[src/rtl/mem_access_unit_if.sv]
// Data-memory request bus: req/gnt handshake with a separate rvalid read return.
// The access unit drives the request side as master; the memory is the slave.
interface mem_access_unit_if;
  localparam int unsigned AW = 30;
  localparam int unsigned DW = 32;
  localparam int unsigned BW = DW / 8;

  logic          DmReq;
  logic [AW-1:0] DmAddr;
  logic [BW-1:0] DmWe;
  logic [DW-1:0] DmWdata;
  logic          DmGnt;
  logic          DmRvalid;
  logic [DW-1:0] DmRdata;

  modport master (
    output DmReq, DmAddr, DmWe, DmWdata,
    input  DmGnt, DmRvalid, DmRdata
  );

  modport slave (
    input  DmReq, DmAddr, DmWe, DmWdata,
    output DmGnt, DmRvalid, DmRdata
  );
endinterface

[src/rtl/mem_access_unit.sv]
// MEM-stage data-memory access controller: issues one word access per memory
// instruction, lane-aligns stores, stalls the pipe while busy and owns MEM/WB load fields.
module mem_access_unit (
  input  logic                CPU_CLK,
  input  logic                CPU_RST_N,
  input  logic [31:0]         AluOutM,
  input  logic [31:0]         StoreDataM,
  input  logic [2:0]          RegWriteM,
  input  logic [1:0]          StoreTypeM,
  output logic                StallM,
  mem_access_unit_if.master   dm,
  output logic [31:0]         LoadWordW,
  output logic [1:0]          LoadedBytesSelectW,
  output logic [2:0]          RegWriteW,
  output logic                MisalignErrW
);

  localparam int unsigned AW = 30;
  localparam int unsigned DW = 32;
  localparam int unsigned BW = DW / 8;

  localparam logic [2:0] RW_NONE  = 3'd0;
  localparam logic [2:0] RW_LB    = 3'd1;
  localparam logic [2:0] RW_LH    = 3'd2;
  localparam logic [2:0] RW_LW    = 3'd3;
  localparam logic [2:0] RW_LBU   = 3'd5;
  localparam logic [2:0] RW_LHU   = 3'd6;

  localparam logic [1:0] ST_NONE  = 2'd0;
  localparam logic [1:0] ST_SB    = 2'd1;
  localparam logic [1:0] ST_SH    = 2'd2;
  localparam logic [1:0] ST_SW    = 2'd3;

  localparam logic [1:0] S_IDLE   = 2'd0;
  localparam logic [1:0] S_REQ    = 2'd1;
  localparam logic [1:0] S_WAIT   = 2'd2;
  localparam logic [1:0] S_DONE   = 2'd3;

  logic [1:0]    state_q, state_d;
  logic          req_q, req_d;
  logic [AW-1:0] addr_q, addr_d;
  logic [BW-1:0] we_q, we_d;
  logic [DW-1:0] wdata_q, wdata_d;
  logic          ld_q, ld_d;
  logic [DW-1:0] word_q, word_d;

  logic          is_load;
  logic          is_store;
  logic          misaligned;
  logic          access_ok;
  logic [BW-1:0] lane_we;
  logic [DW-1:0] lane_wdata;

  // Instruction classification from the MEM-stage controls.
  assign is_load  = RegWriteM inside {RW_LB, RW_LH, RW_LW, RW_LBU, RW_LHU};
  assign is_store = (StoreTypeM != ST_NONE);

  always_comb begin
    misaligned = 1'b0;
    case (RegWriteM)
      RW_LH, RW_LHU: misaligned = AluOutM[0];
      RW_LW:         misaligned = |AluOutM[1:0];
      default:       ;
    endcase
    case (StoreTypeM)
      ST_SH:   misaligned = misaligned | AluOutM[0];
      ST_SW:   misaligned = misaligned | (|AluOutM[1:0]);
      default: ;
    endcase
  end

  assign access_ok = (is_load | is_store) & ~misaligned;

  // Replicate store data across lanes and enable only the addressed bytes.
  always_comb begin
    lane_we    = '0;
    lane_wdata = '0;
    case (StoreTypeM)
      ST_SB: begin
        lane_we    = BW'(4'b0001 << AluOutM[1:0]);
        lane_wdata = {4{StoreDataM[7:0]}};
      end
      ST_SH: begin
        lane_we    = AluOutM[1] ? 4'b1100 : 4'b0011;
        lane_wdata = {2{StoreDataM[15:0]}};
      end
      ST_SW: begin
        lane_we    = 4'b1111;
        lane_wdata = StoreDataM;
      end
      default: ;
    endcase
  end

  // Stall covers the issuing IDLE cycle and every cycle until the access completes.
  assign StallM = ((state_q == S_IDLE) & access_ok) |
                  (state_q == S_REQ) |
                  (state_q == S_WAIT);

  // Next-state and registered-output logic.
  always_comb begin
    state_d = state_q;
    req_d   = req_q;
    addr_d  = addr_q;
    we_d    = we_q;
    wdata_d = wdata_q;
    ld_d    = ld_q;
    word_d  = word_q;
    case (state_q)
      S_IDLE: begin
        if (access_ok) begin
          state_d = S_REQ;
          req_d   = 1'b1;
          addr_d  = AluOutM[31:2];
          we_d    = lane_we;
          wdata_d = lane_wdata;
          ld_d    = is_load;
        end
      end
      S_REQ: begin
        if (dm.DmGnt) begin
          req_d = 1'b0;
          if (!ld_q) begin
            state_d = S_DONE;
          end else if (dm.DmRvalid) begin
            word_d  = dm.DmRdata;
            state_d = S_DONE;
          end else begin
            state_d = S_WAIT;
          end
        end
      end
      S_WAIT: begin
        if (dm.DmRvalid) begin
          word_d  = dm.DmRdata;
          state_d = S_DONE;
        end
      end
      S_DONE: begin
        state_d = S_IDLE;
      end
      default: begin
        state_d = S_IDLE;
        req_d   = 1'b0;
      end
    endcase
  end

  always_ff @(posedge CPU_CLK or negedge CPU_RST_N) begin
    if (!CPU_RST_N) begin
      state_q <= S_IDLE;
      req_q   <= 1'b0;
      addr_q  <= '0;
      we_q    <= '0;
      wdata_q <= '0;
      ld_q    <= 1'b0;
      word_q  <= '0;
    end else begin
      state_q <= state_d;
      req_q   <= req_d;
      addr_q  <= addr_d;
      we_q    <= we_d;
      wdata_q <= wdata_d;
      ld_q    <= ld_d;
      word_q  <= word_d;
    end
  end

  assign dm.DmReq   = req_q;
  assign dm.DmAddr  = addr_q;
  assign dm.DmWe    = we_q;
  assign dm.DmWdata = wdata_q;

  // MEM/WB fields advance with the pipe; the load word only changes on a completed load.
  always_ff @(posedge CPU_CLK or negedge CPU_RST_N) begin
    if (!CPU_RST_N) begin
      LoadWordW          <= '0;
      LoadedBytesSelectW <= '0;
      RegWriteW          <= RW_NONE;
      MisalignErrW       <= 1'b0;
    end else if (!StallM) begin
      RegWriteW          <= misaligned ? RW_NONE : RegWriteM;
      LoadedBytesSelectW <= AluOutM[1:0];
      MisalignErrW       <= misaligned;
      if ((state_q == S_DONE) && ld_q) begin
        LoadWordW <= word_q;
      end
    end
  end

endmodule
[src/flat_wrapper.sv]
// flat-port wrapper written by rule: the top's interface ports become plain ports
module mem_access_unit_flat 
  (CPU_CLK, CPU_RST_N, AluOutM, StoreDataM, RegWriteM, StoreTypeM, StallM, LoadWordW, LoadedBytesSelectW, RegWriteW, MisalignErrW, dm_DmReq, dm_DmAddr, dm_DmWe, dm_DmWdata, dm_DmGnt, dm_DmRvalid, dm_DmRdata);
  mem_access_unit_if dm_i ();
  input  logic CPU_CLK;
  input  logic CPU_RST_N;
  input  logic [31:0] AluOutM;
  input  logic [31:0] StoreDataM;
  input  logic [2:0] RegWriteM;
  input  logic [1:0] StoreTypeM;
  output logic StallM;
  output logic [31:0] LoadWordW;
  output logic [1:0] LoadedBytesSelectW;
  output logic [2:0] RegWriteW;
  output logic MisalignErrW;
  output wire logic [$bits(dm_i.DmReq)-1:0] dm_DmReq;
  output wire logic [$bits(dm_i.DmAddr)-1:0] dm_DmAddr;
  output wire logic [$bits(dm_i.DmWe)-1:0] dm_DmWe;
  output wire logic [$bits(dm_i.DmWdata)-1:0] dm_DmWdata;
  input wire logic [$bits(dm_i.DmGnt)-1:0] dm_DmGnt;
  input wire logic [$bits(dm_i.DmRvalid)-1:0] dm_DmRvalid;
  input wire logic [$bits(dm_i.DmRdata)-1:0] dm_DmRdata;
  assign dm_DmReq = dm_i.DmReq;
  assign dm_DmAddr = dm_i.DmAddr;
  assign dm_DmWe = dm_i.DmWe;
  assign dm_DmWdata = dm_i.DmWdata;
  assign dm_i.DmGnt = dm_DmGnt;
  assign dm_i.DmRvalid = dm_DmRvalid;
  assign dm_i.DmRdata = dm_DmRdata;
  mem_access_unit u_core (.CPU_CLK(CPU_CLK), .CPU_RST_N(CPU_RST_N), .AluOutM(AluOutM), .StoreDataM(StoreDataM), .RegWriteM(RegWriteM), .StoreTypeM(StoreTypeM), .StallM(StallM), .dm(dm_i), .LoadWordW(LoadWordW), .LoadedBytesSelectW(LoadedBytesSelectW), .RegWriteW(RegWriteW), .MisalignErrW(MisalignErrW));
endmodule
[config.mk]
export PLATFORM = ihp-sg13g2
export DESIGN_NAME = mem_access_unit_flat
export DESIGN_NICKNAME = d
export VERILOG_FILES = /design/src/rtl/mem_access_unit_if.sv /design/src/rtl/mem_access_unit.sv /design/src/flat_wrapper.sv
export SDC_FILE = /design/constraint.sdc
export NUM_CORES = 1
export LEC_CHECK = 0
export CORE_UTILIZATION = 55
export DETAILED_ROUTE_END_ITERATION = 8
export DONT_BUFFER_PORTS = 1
export HOLD_SLACK_MARGIN = 0.15
export PLACE_DENSITY = 0.76
export SETUP_SLACK_MARGIN = 0.1
export SYNTH_ARGS = -nofsm -noshare
export SYNTH_HDL_FRONTEND = slang
export SYNTH_SLANG_ARGS = --single-unit
[constraint.sdc]
create_clock -name CPU_CLK -period 1 [get_ports CPU_CLK]
set_input_delay 0.15 -clock CPU_CLK [delete_from_list [all_inputs] [get_ports CPU_CLK]]
set_output_delay 0.15 -clock CPU_CLK [all_outputs]
set_load 0.02 [all_outputs]
# == After elaboration in Yosys (flattened, before gate mapping) ==
# Index checks and enable logic that the tools add are counted.
# word_totals
reg_bits,140
out_inout_bits,106
# op_classes
eq_ne,15
shifts,1
muxes,19
bitwise_logic,9
n_reduce_logical,13
# ops
cell,n
32-bit 2-to-1 mux,3
32-bit case mux with 3 select lines,1
32-bit case mux with 2 select lines,1
4-bit case mux with 3 select lines,1
3-bit AND reduction,3
2-bit equality test (second input constant),4
2-bit 2-to-1 mux,4
2-bit case mux with 4 select lines,1
3-bit by 2-bit equality test with 1-bit output (second input constant),2
3-bit equality test (second input constant),2
1-bit case mux with 2 select lines,3
2-bit nonzero test,3
1-bit bitwise OR,5
5-bit nonzero test,1
2-bit by 1-bit equality test with 1-bit output (second input constant),2
4-bit 2-to-1 mux,1
2-bit by 1-bit inequality test with 1-bit output (second input constant),2
2-bit inequality test (second input constant),2
2-bit AND reduction,2
2-bit OR reduction,2
1-bit by 2-bit left shift with 4-bit output (first input constant),1
3-bit by 1-bit equality test with 1-bit output (second input constant),1
1-bit 2-to-1 mux,3
3-bit 2-to-1 mux,1
other kinds (4),6

# == Depth between registers and ports, before layout ==
# Gate-level depths: netlist of the first run.
# logic_depth
ltp_word,12
mapped_depth,9
ltp_nobuf,5

# == Worst setup path before layout of the first run ==
# No wires, ideal clock.
# synth_path
kind,in2reg
startpoint,in AluOutM[1]
endpoint,reg u_core.LoadedBytesSelectW[0]
arrival_time_ns,0.972
setup_slack_ns,-0.094
path_stages,6
cell_sequence,buf_4 > and2_1 > o21ai_1 > nand3_1 > a21oi_2 > mux2_1
# synth_between
elab_chain_len,9
word_cells_on_any_way,10
classes_between,mux: 2; bitwise: 7; reduce/logical: 1
# synth_lines
item,line_no,source
start: declaration,flat_wrapper.sv:7,input logic [31:0] AluOutM;
2-bit OR reduction *,"mem_access_unit.sv:62, mem_access_unit.sv:67",
1-bit case mux with 2 select lines,mem_access_unit.sv:60,case (RegWriteM)
"1-bit bitwise OR, on equally long branches","mem_access_unit.sv:67, mem_access_unit.sv:66",
1-bit case mux with 2 select lines *,mem_access_unit.sv:65,case (StoreTypeM)
1-bit inverter *,mem_access_unit.sv:72,assign access_ok = (is_load | is_store) & ~misaligned;
1-bit bitwise AND *,mem_access_unit.sv:72,
1-bit bitwise AND *,mem_access_unit.sv:96,assign StallM = ((state_q == S_IDLE) & access_ok) |
1-bit bitwise OR *,mem_access_unit.sv:96,
1-bit bitwise OR *,mem_access_unit.sv:97,(state_q == S_REQ) |
named net StallM,flat_wrapper.sv:11,output logic StallM;
end signal: assignment,mem_access_unit.sv:183,LoadedBytesSelectW <= AluOutM[1:0];
end: declaration,mem_access_unit.sv:13,"output logic [1:0] LoadedBytesSelectW,"
# Mark *: on every way through the listed nets, which the timed path passes. The rest lies on a longest branch.
# A chain may end at the register's enable or synchronous reset.

# == Final worst setup path of the first run ==
# layout_path
startpoint,reg u_core.state_q[0]
endpoint,reg u_core.word_q[23]
# layout_between
elab_chain_len,3
word_cells_on_any_way,7
classes_between,eq/ne: 4; mux: 1; reduce/logical: 2
# layout_lines
item,line_no,source
start: declaration,mem_access_unit.sv:39,"logic [1:0] state_q, state_d;"
start signal: assignment,mem_access_unit.sv:159,state_q <= state_d;
2-bit by 1-bit equality test with 1-bit output / 2-bit equality test (equally long branches),mem_access_unit.sv:109,case (state_q)
2-bit by 1-bit inequality test with 1-bit output (no source line) (tied with other cells),-,
3-bit AND reduction (no source line),-,
end signal: assignment,mem_access_unit.sv:165,word_q <= word_d;
end: declaration,mem_access_unit.sv:45,"logic [DW-1:0] word_q, word_d;"
# Several ways; a longest one is shown, not always the timed one.

==> flow_summary.ini, run 1 <==
[outcome]
status = complete, but fails checks
violations = negative hold slack, max-fanout violations, negative setup slack

[timing]
slew_headroom = 0.840
worst_slew_pin_slew_ps = 400
finalClockSkew_ps = 10.8
max_freq_mhz = 839
fin_crit_ps = 1190
setup_violations = 103
fin_tns_setup_ps = -11120
fin_crit_sh = 1.19
fanout_violations = 2
rsz0062_at_grt = yes
timing_hold_violations_final = 107
maxSlewViolCount = 0
setup_ws_ps = -192
whs_ps = -103

[setup_path]
worst_setup_path_end_kind = flop
crit_type = flop to flop
cp_data_required_time_ps = 1240
rr_endpoint = u_core.word_q[23]$_DFFE_PN0P_
cp_top_family = simple AND/OR/NAND/NOR gates
worst_setup_path_start_kind = flop
cp_slowest_stage_delay_ps = 210
ff2ff_path_depth = 8
cp_num_buf_inv = 3
crit_slowest_cell = and3_2
arrival_ps = 1430
path_cells = buf_1, nand2_2, nor2_2, or2_1, and3_2, buf_8, buf_16, mux2_1
critPathMaxFanout = 8
worstReg2RegStart = u_core.state_q[0]$_DFFE_PN0P_
cp.depth = 8
ff2ff_setup_slack_ps = -190

[drt]
viasPerCell = 6.79
drc = 0
metal2_length_mm = 15.3
post_drt_wl_per_cell_um = 39.8
ant_nets = 0
wl_mm = 27.7
wl_metal4_mm = 1.47
wl_metal3_mm = 10.9
drtIter0Drc = 407
vias = 4716
first_pass_iters = 4

[yosys]
syn_area_um2 = 10800
yosysMostFrequentCell = dfrbpq_1
synth_top_flop_cell = dfrbpq_1
ys_warn_count = 1
synth-seq-area-share = 0.632
synth_top_cell_area_share = 0.632
synth.area.top_cells = dfrbpq_1, mux2_1, o21ai_1
syn_area_per_cell_um2 = 23.9
syn-instance-count = 453
synthDistinctLibCells = 25
yosys.area.top_type = dfrbpq_1
synthesis.nets = 558
ys_ff_latch = 140
synth_commonest_cells = dfrbpq_1, mux2_1, nand2_1

[grt]
grt_pass1_vias = 4723
antenna_found_initial = 0
gr-total-overflow = 0
grt_pass1_wl_mm = 38.8
grt_usage = 0.113
grt_start_max_net_pins = 141

[finish]
final_util = 0.847
fin_area_um2 = 16200
nets = 790
syn_to_final_growth_pct = 49.0
layout-drive-gt1-share = 0.223
finalNonFillerCells = 695
diodes = 0
fillerInstances = 503

[floorplanning]
tap-cell-count = 0
initial_core_util = 0.569
ios = 211
die_x_um = 175
die_y_um = 175
num_rows = 36
coreArea_um2 = 19100
dieArea_um2 = 30800

[clock_tree]
cts_root_buf = buf_8
h-tree-depth = 5
cts_tree = built
max-clock-path-buffers = 3
numCtsBuffers = 49
path_clk_slew_ps = 30
insertion_delay_ps = 370
cts.sinks = 140

[pwr]
ir_drop_mv = 30.0
cellPowerDensity_nw_per_um2 = 1620
p_leak_uw = 0.396

[placed_design]
placed_cell_area_um2 = 11200
placedCellCount = 473
place_ws_ps = -170
dp_hpwl_mm = 15.4
io_buffers = 0
globalplace.congestion = 0.587

[run]
maxCapViolCount = 0

[min_path]
hp-class = primary input to async pin
-- kinds of logic (layout without fill, tap and decap cells) --
logic type	count (synthesis)	count (layout)	synth area share
flops	140	140	0.632
mux	114	114	0.191
simple gates	82	82	0.0601
buf+inv	39	281	0.0440
compound gates	78	78	0.0727
-- registers in the layout, summed over array words and instances, names as in the netlist --
register and count:
u_core.LoadedBytesSelectW 2, u_core.word_q 32, u_core.dm.DmAddr 30, u_core.MisalignErrW 1
u_core.ld_q 1, u_core.state_q 2, u_core.RegWriteW 3, u_core.dm.DmWdata 32
u_core.dm.DmWe 4, u_core.LoadWordW 32, u_core.dm.DmReq 1
-- power breakdown --
part | switching, uW | internal (uW)
logic | 1790 | 3710
registers | 2510 | 11300
clock network | 2090 | 4770
total | 6400 | 19800
-- cells in the final DEF (no fill, tap or decap), drive strengths merged --
cell type      n
nor3           2
or2            2
nor4           1
dlygate4sd3  122
nand3          7
and2           3
a221oi         2
nand2b         3
nand2         51
nor2b          4
nand4          1
dfrbpq       140
o21ai         42
a21o           5
a22oi         26
a21oi          3
buf          143
nor2           6
mux2         114
and3           2
inv           16
-- stage by stage --
| stage | total power (uW) | hold slack, ps |
|---|---|---|
| after floorplan | 16400 | 247 |
| after CTS | 25500 | -58.2 |
| final | 26200 | -103 |
| after global routing | 27100 | -96.7 |
| after global placement | 16900 | 269 |
| after detailed placement | 17100 | 276 |
-- timing repair --
item,4_1_cts,5_1_grt
setup buffers,31,8
pin swaps,12,9
hold endpoints to repair,247,162
resized for setup,79,21
hold buffers,105,17
setup endpoints to repair,134,140
-- metal layers --
layer | GRT usage | part of all wire | vias to the layer above
Metal1 | - | - | 2207
Metal2 | 0.309 | 0.55 | 2310
Metal3 | 0.159 | 0.39 | 197
Metal4 | 0.000880 | 0.053 | 2
Metal5 | 0 | 0.00094 | -
-- worst max path at each step --
stage          slack (ps)                     startpoint                                       end
2_1_floorplan         -80                     AluOutM[1]  u_core.LoadedBytesSelectW[0]$_DFFE_PN0N_
3_3_place_gp         -100  u_core.state_q[1]$_DFFE_PN0P_              u_core.word_q[4]$_DFFE_PN0P_
3_5_place_dp         -170  u_core.state_q[1]$_DFFE_PN0P_              u_core.word_q[4]$_DFFE_PN0P_
4_1_cts              -160  u_core.state_q[1]$_DFFE_PN0P_                                    StallM
5_1_grt              -260  u_core.state_q[1]$_DFFE_PN0P_  u_core.LoadedBytesSelectW[0]$_DFFE_PN0N_
6_report             -190  u_core.state_q[0]$_DFFE_PN0P_             u_core.word_q[23]$_DFFE_PN0P_
-- layout make-up --
class | instances | area [um2] | area share
flip-flops and latches | 140 | 6860 | 0.425
inverters | 4 | 21.8 | 0.00135
clock buffers | 49 | 1500 | 0.0931
multi-input cells | 274 | 3670 | 0.227
clock inverters | 12 | 65.3 | 0.00404
repair buffers | 216 | 4040 | 0.250
Note: power is estimated with default switching activity, not from simulation.
==> run 2, diff against run 1 <==
--- a/config.mk
+++ b/config.mk
@@ -10,7 +10,6 @@
 export DONT_BUFFER_PORTS = 1
 export HOLD_SLACK_MARGIN = 0.15
 export PLACE_DENSITY = 0.76
-export SETUP_SLACK_MARGIN = 0.1
 export SYNTH_ARGS = -nofsm -noshare
 export SYNTH_HDL_FRONTEND = slang
 export SYNTH_SLANG_ARGS = --single-unit
==> run 2 against run 1 <==
Compared with the run above: the run still ends with negative hold slack, max-fanout violations, negative setup slack unresolved; maximum frequency down 2.4%; critical path depth down 3; final area down 4.0%; combinational power down 11%; first-iteration DRC count down 7.9%; global-route usage up 0.13 points; sequential power about the same; final cell count down 2.2%; clock skew down 3.4 ps.
==> flow_summary.ini, run 2 (synthesized netlist as in run 1, its figures left out) <==
[grt]
gr-total-overflow = 0
grt_usage = 0.114
grt_start_max_net_pins = 141
antenna_found_initial = 0
grt_pass1_wl_mm = 38.7
grt_pass1_vias = 4585

[clock_tree]
max-clock-path-buffers = 3
cts_tree = built
numCtsBuffers = 49
cts.sinks = 140
h-tree-depth = 5
cts_root_buf = buf_8
insertion_delay_ps = 360
path_clk_slew_ps = 20

[setup_path]
cp_top_family = buffers and inverters
arrival_ps = 1070
crit_type = flop to output port
crit_top_cell = buf_8
worst_setup_path_end_kind = output port
critPathMaxFanout = 8
cp_num_buf_inv = 3
worst_setup_path_start_kind = flop
cp_slowest_stage_delay_ps = 190
cp_data_required_time_ps = 850
crit_slowest_cell = dfrbpq_2
path_cells = buf_1, buf_8, and2_2, a21oi_2, buf_8

[run]
maxCapViolCount = 0

[timing]
fin_crit_sh = 1.22
maxSlewViolCount = 0
max_freq_mhz = 819
slew_headroom = 0.930
finalClockSkew_ps = 7.42
rsz0062_at_grt = yes
fin_crit_ps = 1220
worst_slew_pin_slew_ps = 176
fanout_violations = 1
setup_ws_ps = -221
setup_violations = 132
timing_hold_violations_final = 144
whs_ps = -105

[pwr]
p_leak_uw = 0.427
ir_drop_mv = 34.8
p_total_uw = 25600
cellPowerDensity_nw_per_um2 = 1650

[floorplanning]
coreArea_um2 = 19100
die_x_um = 175
tap-cell-count = 0
dieArea_um2 = 30800
initial_core_util = 0.569
die_y_um = 175
num_rows = 36
ios = 211

[finish]
final_cell_mix = dfrbpq_1, mux2_1, dlygate4sd3_1
finalNonFillerCells = 680
seq_area_um2 = 6860
syn_to_final_growth_pct = 43.0
layout-drive-gt1-share = 0.209
nets = 775
final_common_cell = dfrbpq_1
fillerInstances = 513
final_util = 0.813
diodes = 0
multi_input_area_um2 = 3660

[drt]
ant_nets = 0
vias = 4670
metal2_length_mm = 15.4
first_pass_iters = 4
drtIter0Drc = 375
viasPerCell = 6.87
wl_mm = 27.8
wl_metal4_mm = 1.60
wl_metal3_mm = 10.8
drc = 0
post_drt_wl_per_cell_um = 40.9

[placed_design]
dp_hpwl_mm = 15.7
io_buffers = 0
globalplace.congestion = 0.548
placedCellCount = 485
place_ws_ps = -240

[min_path]
hp-class = primary input to async pin

[outcome]
status = complete, but fails checks
violations = negative hold slack, max-fanout violations, negative setup slack
## run 2: path summary, 6_finish.rpt
check	from	depth (start not counted)	slack (ps)	to
setup / recovery	u_core.state_q[0]$_DFFE_PN0P_	5	-220	StallM
hold / removal	CPU_RST_N	0	-110	u_core.LoadWordW[18]$_DFFE_PN0P_
setup reg to reg	u_core.state_q[0]$_DFFE_PN0P_	9	-210	u_core.LoadedBytesSelectW[0]$_DFFE_PN0N_
hold reg to reg	u_core.word_q[24]$_DFFE_PN0P_	1	310	u_core.word_q[24]$_DFFE_PN0P_
max in group asynchronous	CPU_RST_N	0	1020	u_core.dm.DmAddr[16]$_DFFE_PN0P_
min in group CPU_CLK	StoreTypeM[1]	2	-30	u_core.dm.DmWdata[20]$_DFFE_PN0P_
## run 2: area by class of cell
| type | instances | area share |
|---|---|---|
| Inverter | 4 | 0.00140 |
| Clock inverter | 12 | 0.00421 |
| Multi-Input combinational cell | 274 | 0.236 |
| Sequential cell | 140 | 0.442 |
| Clock buffer | 49 | 0.0970 |
| Timing Repair Buffer | 201 | 0.219 |
## run 2: what timing repair did
item,in CTS,in global routing
setup endpoints to repair,124,129
pin swaps,8,6
hold buffers,111,3
resized for setup,50,22
hold endpoints to repair,247,153
setup buffers,9,15
## run 2: where the power goes
part | internal (uW) | switching (uW)
sequential | 11300 | 2540
combinational | 3190 | 1690
clock | 4770 | 2100
total | 19300 | 6340
## run 2: per-layer routing
metal	vias to the layer above	part of all wire	track usage
Metal5	-	0.000072	0
Metal1	2175	-	-
Metal2	2302	0.55	0.318
Metal3	191	0.39	0.155
Metal4	2	0.058	0.00235
## run 2: worst reg2reg max path, delay by kind of cell (launching register included)
family / cells / stage delay, ps
AO/OA/AOI/OAI: 1 / 120
buffers and inverters: 6 / 510
flip-flops: 1 / 190
multiplexers: 1 / 150
AND/OR/NAND/NOR: 1 / 110
## run 2: through the flow
stage                     TNS [ps]  instance area (um2)
after floorplan              -1080                11300
after global placement       -4090                11300
after detailed placement    -12260                11300
after CTS                    -8420                15200
after global routing        -21280                15500
final                       -13960                15500
